**config.mk**
```make
export PLATFORM = ihp-sg13g2
export DESIGN_NAME = mylab_ps2_rx
export DESIGN_NICKNAME = d
export VERILOG_FILES = /design/src/rtl/mylab_ps2_rx.sv
export SDC_FILE = /design/constraint.sdc
export NUM_CORES = 1
export LEC_CHECK = 0
export BUFFER_PORTS_ARGS = -buffer_cell sg13g2_buf_2
export CORE_ASPECT_RATIO = 1.25
export CORE_MARGIN = 24
export CORE_UTILIZATION = 40
export CTS_CLUSTER_DIAMETER = 200
export DETAILED_ROUTE_END_ITERATION = 10
export HOLD_SLACK_MARGIN = 0.12
export SETUP_SLACK_MARGIN = 0.3
export SYNTH_ARGS = -nofsm -noshare
export SYNTH_HDL_FRONTEND = slang
export SYNTH_SLANG_ARGS = --single-unit
```
**constraint.sdc**
```tcl
create_clock -name clk -period 1.8 [get_ports clk]
set_clock_uncertainty 0.2 [all_clocks]
set_input_delay 0.09 -clock clk [delete_from_list [all_inputs] [get_ports clk]]
set_output_delay 0.09 -clock clk [all_outputs]
set_load 0.005 [all_outputs]
```
**src/rtl/mylab_ps2_rx.sv**
```systemverilog
// PS/2 keyboard receiver: synchronizes the raw PS/2 lines, deframes 11-bit frames,
// checks odd parity and stop bit, and decodes hex-digit make codes for a char display.
module mylab_ps2_rx #(
  parameter int TIMEOUT_CYCLES = 50000
) (
  input  logic       clk,
  input  logic       reset,
  input  logic       kb_clock,
  input  logic       data,
  output logic [3:0] char,
  output logic       char_valid,
  output logic [7:0] scan_code,
  output logic       frame_err
);

  localparam int TW = $clog2(TIMEOUT_CYCLES + 1);

  typedef enum logic [1:0] {IDLE, DATA, PARITY, STOP} state_t;

  state_t        state, state_nxt;
  logic [1:0]    kb_sync, dat_sync;
  logic          kb_prev;
  logic [2:0]    bit_cnt;
  logic [7:0]    shreg;
  logic          par_bit;
  logic [TW-1:0] to_cnt;
  logic          break_pending;

  logic          fall, din, timeout, frame_done, frame_ok;
  logic [4:0]    key;

  // {mapped, hex value} for the make codes of 0-9 and A-F
  function automatic logic [4:0] key_map(input logic [7:0] code);
    case (code)
      8'h45: key_map = 5'h10;
      8'h16: key_map = 5'h11;
      8'h1E: key_map = 5'h12;
      8'h26: key_map = 5'h13;
      8'h25: key_map = 5'h14;
      8'h2E: key_map = 5'h15;
      8'h36: key_map = 5'h16;
      8'h3D: key_map = 5'h17;
      8'h3E: key_map = 5'h18;
      8'h46: key_map = 5'h19;
      8'h1C: key_map = 5'h1A;
      8'h32: key_map = 5'h1B;
      8'h21: key_map = 5'h1C;
      8'h23: key_map = 5'h1D;
      8'h24: key_map = 5'h1E;
      8'h2B: key_map = 5'h1F;
      default: key_map = 5'h00;
    endcase
  endfunction

  assign fall     = kb_prev & ~kb_sync[1];
  assign din      = dat_sync[1];
  // an edge in the same cycle as the limit keeps the frame alive
  assign timeout  = (state != IDLE) && !fall && (to_cnt == TW'(TIMEOUT_CYCLES));
  assign frame_ok = (^{shreg, par_bit}) & din;
  assign key      = key_map(shreg);

  always_comb begin
    state_nxt  = state;
    frame_done = 1'b0;
    case (state)
      IDLE:   if (fall && !din) state_nxt = DATA;
      DATA:   if (fall && bit_cnt == 3'd7) state_nxt = PARITY;
      PARITY: if (fall) state_nxt = STOP;
      STOP:   if (fall) begin
                state_nxt  = IDLE;
                frame_done = 1'b1;
              end
      default: state_nxt = IDLE;
    endcase
    if (timeout) state_nxt = IDLE;
  end

  always_ff @(posedge clk or posedge reset) begin
    if (reset) begin
      kb_sync  <= 2'b11;
      dat_sync <= 2'b11;
      kb_prev  <= 1'b1;
      state    <= IDLE;
      bit_cnt  <= '0;
      shreg    <= '0;
      par_bit  <= 1'b0;
      to_cnt   <= '0;
    end else begin
      kb_sync  <= {kb_sync[0], kb_clock};
      dat_sync <= {dat_sync[0], data};
      kb_prev  <= kb_sync[1];
      state    <= state_nxt;
      if (state == IDLE) bit_cnt <= '0;
      else if (state == DATA && fall) bit_cnt <= bit_cnt + 3'd1;
      if (state == DATA && fall) shreg <= {din, shreg[7:1]};
      if (state == PARITY && fall) par_bit <= din;
      if (state == IDLE || fall || timeout) to_cnt <= '0;
      else to_cnt <= to_cnt + 1'b1;
    end
  end

  always_ff @(posedge clk or posedge reset) begin
    if (reset) begin
      char          <= '0;
      char_valid    <= 1'b0;
      scan_code     <= '0;
      frame_err     <= 1'b0;
      break_pending <= 1'b0;
    end else begin
      char_valid <= 1'b0;
      frame_err  <= timeout;
      if (frame_done) begin
        if (frame_ok) begin
          scan_code <= shreg;
          if (shreg == 8'hF0) break_pending <= 1'b1;
          else if (shreg != 8'hE0) begin
            if (break_pending) break_pending <= 1'b0;
            else if (key[4]) begin
              char       <= key[3:0];
              char_valid <= 1'b1;
            end
          end
        end else begin
          frame_err <= 1'b1;
        end
      end
    end
  end

endmodule

```
**ihp-sg13g2_excerpts/config.mk**
```make
# Some lines of ihp-sg13g2/config.mk
# The design's config.mk overrides what is set with ?=.
export DONT_USE_CELLS += \
sg13g2_lgcp_1 \
sg13g2_sighold \
sg13g2_slgcp_1 \
sg13g2_dfrbp_2
export IO_PLACER_V ?= Metal2
export IO_PLACER_H ?= Metal3
export CORE_MARGIN ?= 17.5
export PLACE_DENSITY ?= 0.65
export MIN_ROUTING_LAYER    ?= Metal2
export MAX_ROUTING_LAYER    ?= Metal5
```
**ihp-sg13g2_excerpts/tech.lef**
```lef
# Some lines of ihp-sg13g2/lef/sg13g2_tech.lef
LAYER Metal2
  TYPE ROUTING ;
  DIRECTION VERTICAL ;
  PITCH 0.48 ;
  WIDTH 0.20 ;
END Metal2
LAYER Metal3
  TYPE ROUTING ;
  DIRECTION HORIZONTAL ;
  PITCH 0.42 ;
  WIDTH 0.20 ;
END Metal3
LAYER Metal4
  TYPE ROUTING ;
  DIRECTION VERTICAL ;
  PITCH 0.48 ;
  WIDTH 0.20 ;
END Metal4
LAYER Metal5
  TYPE ROUTING ;
  DIRECTION HORIZONTAL ;
  PITCH 0.42 ;
  WIDTH 0.20 ;
END Metal5
# Some lines of ihp-sg13g2/lef/sg13g2_stdcell.lef
SITE CoreSite
  CLASS CORE ;
  SIZE 0.48 BY 3.78 ;
END CoreSite
```
**ihp-sg13g2_excerpts/setRC.tcl**
```tcl
# Some lines of ihp-sg13g2/setRC.tcl
# Resistance in kohm and capacitance in pF, per um of wire. Final timing uses extracted values instead.
set_layer_rc -layer Metal2 -resistance 2.53519E-03 -capacitance 1.69121E-04
set_layer_rc -layer Metal3 -resistance 1.54329E-03 -capacitance 1.82832E-04
set_layer_rc -layer Metal4 -resistance 6.31424E-04 -capacitance 1.66454E-04
set_layer_rc -layer Metal5 -resistance 6.84051E-04 -capacitance 8.57431E-05
set_wire_rc -signal -resistance 2.07259E-03 -capacitance 1.73072E-04
set_wire_rc -clock -resistance 2.48603E-03 -capacitance 1.44812E-04
```
**ihp-sg13g2_excerpts/cells.lib**
```liberty
/* Parts of the Liberty data used for synthesis and timing (excerpt, values as in the source). It
   holds, for a selection of cell families, the type with the most total area after synthesis. It
   also covers part of the worst setup path after synthesis. Some of that path's arcs have their
   delay table, with only the index points near the path's slews and loads. Where several tables fit
   an arc's edges, the slowest sets its delay; tables that set no delay on this path are left out.
   Further tables are examples, with their first few index points only. Everything else is left out.
   */
/* ihp-sg13g2/lib/sg13g2_stdcell_typ_1p20V_25C.lib */
library (sg13g2_stdcell_typ_1p20V_25C) {
  delay_model : table_lookup;
  capacitive_load_unit (1,pf);
  leakage_power_unit : "1pW";
  time_unit : "1ns";
  voltage_unit : "1V";
  input_threshold_pct_fall : 50;
  input_threshold_pct_rise : 50;
  nom_temperature : 25;
  nom_voltage : 1.2;
  output_threshold_pct_fall : 50;
  output_threshold_pct_rise : 50;
  slew_lower_threshold_pct_fall : 20;
  slew_lower_threshold_pct_rise : 20;
  slew_upper_threshold_pct_fall : 80;
  slew_upper_threshold_pct_rise : 80;
  operating_conditions (sg13g2_stdcell_typ_1p20V_25C) {
    process : 1;
    temperature : 25;
    voltage : 1.2;
  }
  power_lut_template (POWER_7x7ds1) {
    variable_1 : input_transition_time;
    variable_2 : total_output_net_capacitance;
  }
  lu_table_template (TIMING_DELAY_7x7ds1) {
    variable_1 : input_net_transition;
    variable_2 : total_output_net_capacitance;
  }
  power_lut_template (passive_POWER_7x1ds1) {
    variable_1 : input_transition_time;
  }
  cell (sg13g2_a221oi_1) {
    area : 14.5152;
    pin (Y) {
      direction : "output";
      function : "!((A1*A2)+(B1*B2)+C1)";
      timing () {
        related_pin : "A1";
        timing_sense : negative_unate;
        timing_type : combinational;
        when : "(A2 * B1 * !B2 * !C1)";
        cell_rise (TIMING_DELAY_7x7ds1) {
          index_1 ("0.0186, 0.0966");
          index_2 ("0.001, 0.0234");
          values ( \
            "0.10679, 0.30735", \
            "0.135137, 0.3378" \
          );
        }
      }
    }
    pin (A1) {
      direction : "input";
      capacitance : 0.00296655;
    }
    pin (A2) {
      direction : "input";
      capacitance : 0.00300247;
    }
    pin (B1) {
      direction : "input";
      capacitance : 0.00292453;
    }
    pin (B2) {
      direction : "input";
      capacitance : 0.00302059;
    }
    pin (C1) {
      direction : "input";
      capacitance : 0.0028559;
    }
  }
  cell (sg13g2_buf_8) {
    area : 23.5872;
    pin (X) {
      direction : "output";
      function : "A";
      timing () {
        related_pin : "A";
        timing_sense : positive_unate;
        timing_type : combinational;
        cell_fall (TIMING_DELAY_7x7ds1) {
          index_1 ("0.0186, 0.0966");
          index_2 ("0.001, 0.1872, 0.312");
          values ( \
            "0.0630408, 0.128584, 0.164302", \
            "0.100198, 0.166951, 0.202729" \
          );
        }
      }
    }
    pin (A) {
      direction : "input";
      capacitance : 0.00856578;
    }
  }
  cell (sg13g2_dfrbpq_1) {
    area : 48.9888;
    cell_leakage_power : 510.516;
    pin (Q) {
      direction : "output";
      function : "IQ";
      timing () {
        related_pin : "CLK";
        timing_sense : non_unate;
        timing_type : rising_edge;
        cell_fall (TIMING_DELAY_7x7ds1) {
          index_1 ("0.0186, 0.0966, 0.174");
          index_2 ("0.001, 0.0234, 0.039");
          values ( \
            "0.154285, 0.209118, 0.243731", \
            "0.191894, 0.246853, 0.281603", \
            "0.217177, 0.272107, 0.306819" \
          );
        }
      }
    }
    pin (CLK) {
      direction : "input";
      capacitance : 0.00276968;
      internal_power () {
        rise_power (passive_POWER_7x1ds1) {
          index_1 ("0.0186, 0.0966, 0.174");
          values ( \
            "0.0110468, 0.0106605, 0.0106869" \
          );
        }
      }
    }
    pin (D) {
      direction : "input";
      capacitance : 0.00141962;
    }
    pin (RESET_B) {
      direction : "input";
      capacitance : 0.00508666;
    }
    ff (IQ,IQN) {
      clear : "RESET_B'";
      clocked_on : "CLK";
      next_state : "D";
    }
  }
  cell (sg13g2_mux2_1) {
    area : 18.144;
    cell_leakage_power : 246.339;
    pin (X) {
      direction : "output";
      function : "(!S*A0)+(S*A1)";
      timing () {
        related_pin : "S";
        timing_sense : negative_unate;
        timing_type : combinational;
        when : "(A0 * !A1)";
        cell_fall (TIMING_DELAY_7x7ds1) {
          index_1 ("0.174, 0.3294, 0.6408");
          index_2 ("0.001, 0.0234, 0.039");
          values ( \
            "0.193266, 0.259153, 0.295551", \
            "0.223782, 0.289763, 0.326061", \
            "0.268417, 0.334422, 0.370815" \
          );
        }
      }
      internal_power () {
        related_pin : "S";
        rise_power (POWER_7x7ds1) {
          index_1 ("0.0186, 0.0966");
          index_2 ("0.001, 0.0234");
          values ( \
            "0.00907677, 0.00945737", \
            "0.00898543, 0.00934673" \
          );
        }
      }
    }
    pin (A0) {
      direction : "input";
      capacitance : 0.00278055;
    }
    pin (A1) {
      direction : "input";
      capacitance : 0.00288461;
    }
    pin (S) {
      direction : "input";
      capacitance : 0.00505031;
    }
  }
  cell (sg13g2_nand2b_1) {
    area : 9.072;
    pin (Y) {
      direction : "output";
      function : "!(!A_N*B)";
      timing () {
        related_pin : "A_N";
        timing_sense : positive_unate;
        timing_type : combinational;
        cell_fall (TIMING_DELAY_7x7ds1) {
          index_1 ("0.0186, 0.0966, 0.174, 0.3294");
          index_2 ("0.001, 0.0234");
          values ( \
            "0.0626503, 0.158686", \
            "0.0948581, 0.191487", \
            "0.11484, 0.211766", \
            "0.142651, 0.240671" \
          );
        }
      }
    }
    pin (A_N) {
      direction : "input";
      capacitance : 0.00224218;
    }
    pin (B) {
      direction : "input";
      capacitance : 0.00302537;
    }
  }
  cell (sg13g2_nor2_1) {
    area : 7.2576;
    cell_leakage_power : 82.9235;
    pin (Y) {
      direction : "output";
      function : "!(A+B)";
    }
    pin (A) {
      direction : "input";
      capacitance : 0.00304068;
    }
    pin (B) {
      direction : "input";
      capacitance : 0.00291906;
    }
  }
  cell (sg13g2_xnor2_1) {
    area : 14.5152;
    pin (Y) {
      direction : "output";
      function : "!(A^B)";
      timing () {
        related_pin : "A";
        timing_sense : positive_unate;
        timing_type : combinational;
        when : "B";
        cell_fall (TIMING_DELAY_7x7ds1) {
          index_1 ("0.0186, 0.0966");
          index_2 ("0.001, 0.0234");
          values ( \
            "0.071193, 0.16795", \
            "0.106734, 0.203694" \
          );
        }
      }
    }
    pin (A) {
      direction : "input";
      capacitance : 0.00562179;
    }
    pin (B) {
      direction : "input";
      capacitance : 0.00508831;
    }
  }
}
```
---- The excerpt's cells in the synthesized netlist ----
instances and area
  cell type         count  area of all instances (µm²)
  dfrbpq_1          50     2449.4
  mux2_1            18     326.6
  nor2_1            28     203.2
  xnor2_1           12     174.2
  nand2b_1          8      72.6
  buf_8             3      70.8
  a221oi_1          2      29.0
  other types (21)  150    1416.8
  all cells         271    4742.6

---- Cell delays on the worst setup path before layout ----
OpenSTA, ideal clock, no wires.
launch
  path type ............................... reg-to-reg
  launch clock arrival .................... 0.0000 ns
arcs
  cell type  arc       transitions   slew at the input (ns)  fanout  load (pF)  cell delay (ns)  output arrival (ns)
  dfrbpq_1   CLK -> Q  rise -> fall  0.0000                  1       0.0084     0.1635           0.1635
  buf_8      A -> X    fall -> fall  0.0358                  7       0.0215     0.0785           0.2420
  xnor2_1    A -> Y    fall -> fall  0.0242                  1       0.0056     0.0936           0.3355
  xnor2_1    A -> Y    fall -> fall  0.0543                  1       0.0051     0.1050           0.4406
  xnor2_1    B -> Y    fall -> fall  0.0549                  4       0.0184     0.1586           0.5992
  nand2b_1   A_N -> Y  fall -> fall  0.1273                  2       0.0060     0.1243           0.7234
  a221oi_1   A1 -> Y   fall -> rise  0.0591                  4       0.0204     0.2960           1.0195
  mux2_1     S -> X    rise -> fall  0.3195                  1       0.0014     0.2231           1.2426
at the end point
  data arrival time ....................... 1.2426 ns
  required time ........................... 1.4781 ns
  slack ................................... 0.2355 ns

==> reports/qor.csv <==
stage;metric;value;unit
die;Die X;145.4;µm
layout;Fill cells;670;
logic_synthesis;synth top area cells;dfrbpq_1 52%, mux2_1 6.9%, nor2_1 4.3%;
logic_synthesis;most area-hungry cell type in the Yosys netlist;dfrbpq_1;
sta;Max Fclk;0.6406;GHz
pwr;Leak;392.1;nW
sta;Final Hold Viols;0;
grt;initial antenna violation count;0;
routing;initial detailed-routing violation count;169;
layout;ANT cells;0;
routing;routed len/inst;22.67;µm
run_status;status;finished clean;
layout;Nets;344;
sta;Final Setup Violations;0;
routing;vias per cell;5.959;
worst_setup_path;R2R setup slack;240;ps
worst_setup_path;Buf+Inv Stages, Crit Path;3;
sta;unrepaired setup endpoints after global routing;yes;
logic_synthesis;FF+latch count, synth;50;
sta;final number of max-transition violations;0;
logic_synthesis;area share of the largest cell type after synthesis;51.65;%
die;die area;24680;µm²
sta;Setup TNS;0;ps
worst_setup_path;Critical Path RT;1720;ps
clocking;CTS tree;done;
clocking;CTS clk-pin slew, worst paths;50;ps
worst_setup_path;Critical Path End;char[2]$_DFFE_PP0P_;
layout;sequential standard cell area;2468;µm²
layout;layout cell share with drive strength beyond 1;16.57;%
worst_setup_path;Crit Path Max Fanout;8;
sta;Tcrit/Tclk final;86.73;%
clocking;clk root buf;buf_4;
worst_setup_path;endpoint class of the critical path;register;
logic_synthesis;sequential fraction of the synthesis area;51.65;%
routing;drt first pass iters;4;
place;Routability Congestion;0.4781;
worst_hold_path;Hold Crit Class;reg2reg;
die;Rows;31;
clocking;H-tree depth;3;
logic_synthesis;mapped cell area;4743;µm²
logic_synthesis;Synth cell types;28;
worst_setup_path;WP depth;9;
routing;Routed Antenna Nets;0;
worst_setup_path;crit-path cells;buf_8, buf_1, nand2b_1, o21ai_1, nand3_1, and2_1, a221oi_1, buf_2, mux2_1;
place;detailed placer's ending HPWL;5.540;mm
die;# IOs;18;
layout;area taken by multi-input logic gates;2099;µm²
die;Die H;169.7;µm
die;Core ar.;11360;µm²
logic_synthesis;prevailing post-synth register cell;dfrbpq_1;
worst_setup_path;Reg2Reg Depth;9;
worst_setup_path;Critical path origin;shreg[0]$_DFFE_PP0P_;
grt;first-pass GRT wire length;12.48;mm
worst_setup_path;critical path type;reg2reg;
die;Initial Utilization;41.74;%
worst_setup_path;Worst setup SP type;register;
grt;overall routing resource usage;4.494;%
worst_setup_path;family with the most delay on the worst path;simple AND/OR/NAND/NOR gates;
grt;pin count of the biggest net entering global routing;9;
layout;area grow syn2layout;15.88;%
clocking;Worst-Skew Late Latency;240;ps
place;number of port buffers;17;
logic_synthesis;Synth warnings;1;
clocking;CTS max path bufs;2;
pwr;Power Density;508.3;nW/µm²
clocking;CTS Buf Count;9;
logic_synthesis;Gate Count Post-Synth;271;
logic_synthesis;Syn Nets;275;
pwr;Peak VDD IR;2776;µV
sta;Tightest Pin Transition;229.2;ps
worst_setup_path;reg2reg end;char[2]$_DFFE_PP0P_;
worst_setup_path;slowest stage cell, crit path;dfrbpq_2;
place;dpl ws;121.2;ps
routing;final wirelength;7.800;mm
routing;Vias;2050;
die;num tapcells;0;
sta;Period minus WS final;1561;ps
job;Max Cap Viol;0;
grt;number of global-route vias before repair;2027;
clocking;clk sinks;50;
worst_setup_path;Worst path max stage delay;200;ps
routing;DRC Markers;0;
grt;gr ovfl total;0;
sta;setup ws final;238.9;ps
worst_setup_path;Arrival @ worst endpoint;1480;ps
sta;Slew HR;90.86;%
logic_synthesis;syn avg cell area;17.50;µm²
sta;max-fanout violation count;0;
worst_setup_path;Worst R2R Start;shreg[0]$_DFFE_PP0P_;
layout by cell type (no fill, tap or decap), types with 8 or more instances in the layout:
master | netlist | routed
o21ai_1 | 22 | 22
buf_1 | 6 | 35
and2_1 | 8 | 8
mux2_1 | 18 | 17
dlygate4sd3_1 | 0 | 10
buf_4 | 0 | 10
inv_1 | 11 | 17
xor2_1 | 11 | 11
nand3_1 | 15 | 15
nand2b_1 | 8 | 8
xnor2_1 | 12 | 12
buf_2 | 6 | 25
nand2_1 | 17 | 17
nor2_1 | 28 | 28
dfrbpq_1 | 50 | 40
nor2b_1 | 15 | 14
dfrbpq_2 | 0 | 10
power breakdown:
| part | switching, W | internal [W] | total [W] |
|---|---|---|---|
| logic | 0.000346 | 0.000313 | 0.000659 |
| registers | 0.0000795 | 0.00161 | 0.00169 |
| clock network | 0.000249 | 0.000194 | 0.000443 |
| total | 0.000674 | 0.00212 | 0.00279 |
state kept, by name (all words and copies together), names as in the netlist, 2 cells and up:
signal and cells:
scan_code 8, state 2, dat_sync 2, kb_sync 2, bit_cnt 3, shreg 8, to_cnt 16, char 4
area by class of cell:
type | count | area share (%)
Inverter | 11 | 1.089
Timing Repair Buffer | 73 | 12.84
Clock inverter | 6 | 0.5943
Sequential cell | 50 | 44.90
Clock buffer | 9 | 2.377
Multi-Input combinational cell | 195 | 38.20
synthesized netlist by cell type (3+ instances only):
library cell / instances
nor3_1: 6
nor2_1: 28
buf_8: 3
buf_1: 6
xnor2_1: 12
a21oi_1: 5
mux2_1: 18
a22oi_1: 6
nand3_1: 15
dfrbpq_1: 50
inv_1: 11
nand4_1: 6
nor2b_1: 15
xor2_1: 11
o21ai_1: 22
nand2_1: 17
nand2b_1: 8
and4_1: 5
and2_1: 8
buf_2: 6
worst min path at each step:
stage,from,end,cells past startpoint
2_1_floorplan,data,dat_sync[0]$_DFF_PP1_,1
3_3_place_gp,dat_sync[0]$_DFF_PP1_,dat_sync[1]$_DFF_PP1_,0
3_5_place_dp,dat_sync[0]$_DFF_PP1_,dat_sync[1]$_DFF_PP1_,0
4_1_cts,char[0]$_DFFE_PP0P_,char[0]$_DFFE_PP0P_,1
5_1_grt,char[3]$_DFFE_PP0P_,char[3]$_DFFE_PP0P_,1
6_report,char[0]$_DFFE_PP0P_,char[0]$_DFFE_PP0P_,1
layer usage:
layer	GRT usage [%]	routed length, µm	vias to the layer above
Metal3	5.854	2998	42
Metal4	0	158	0
Metal5	0	0	-
Metal1	-	-	1100
Metal2	13.05	4642	908
cells by family (layout without fill, tap and decap cells):
kind of cell,count (synthesis),in the layout,synth area share [%]
AOI/OAI and AO/OA,36,36,7.417
xor gates and xnor gates,23,23,7.039
buffers and inverters,26,99,4.820
DFF,50,50,51.65
muxes,18,18,6.886
and+or+nand+nor,118,118,22.19
stage by stage:
| stage | instance area (µm²) | utilization [%] | std cells | total power, W | hold WS, ps |
|---|---|---|---|---|---|
| 4_1_cts | 5438 | 47.86 | 338 | 0.002773 | 124.0 |
| 5_1_grt | 5496 | 48.37 | 344 | 0.002925 | 131.7 |
| 3_3_place_gp | 4964 | 43.69 | 303 | 0.002258 | -14.15 |
| 6_report | 5496 | 48.37 | 344 | 0.002794 | 118.8 |
| 3_5_place_dp | 4964 | 43.69 | 303 | 0.002259 | -14.13 |
| 2_1_floorplan | 4743 | - | 271 | 0.002194 | -59.16 |
repair_timing:
| action | in CTS | in global routing |
|---|---|---|
| gates resized for setup | 22 | 5 |
| endpoints found under the hold margin | 12 | 0 |
| pin swaps | 9 | 9 |
| setup endpoints to repair | 24 | 26 |
| hold buffers | 10 | 0 |
| gates cloned | 0 | 0 |
| setup buffers | 10 | 6 |
Power figures use the tool's default switching activity.
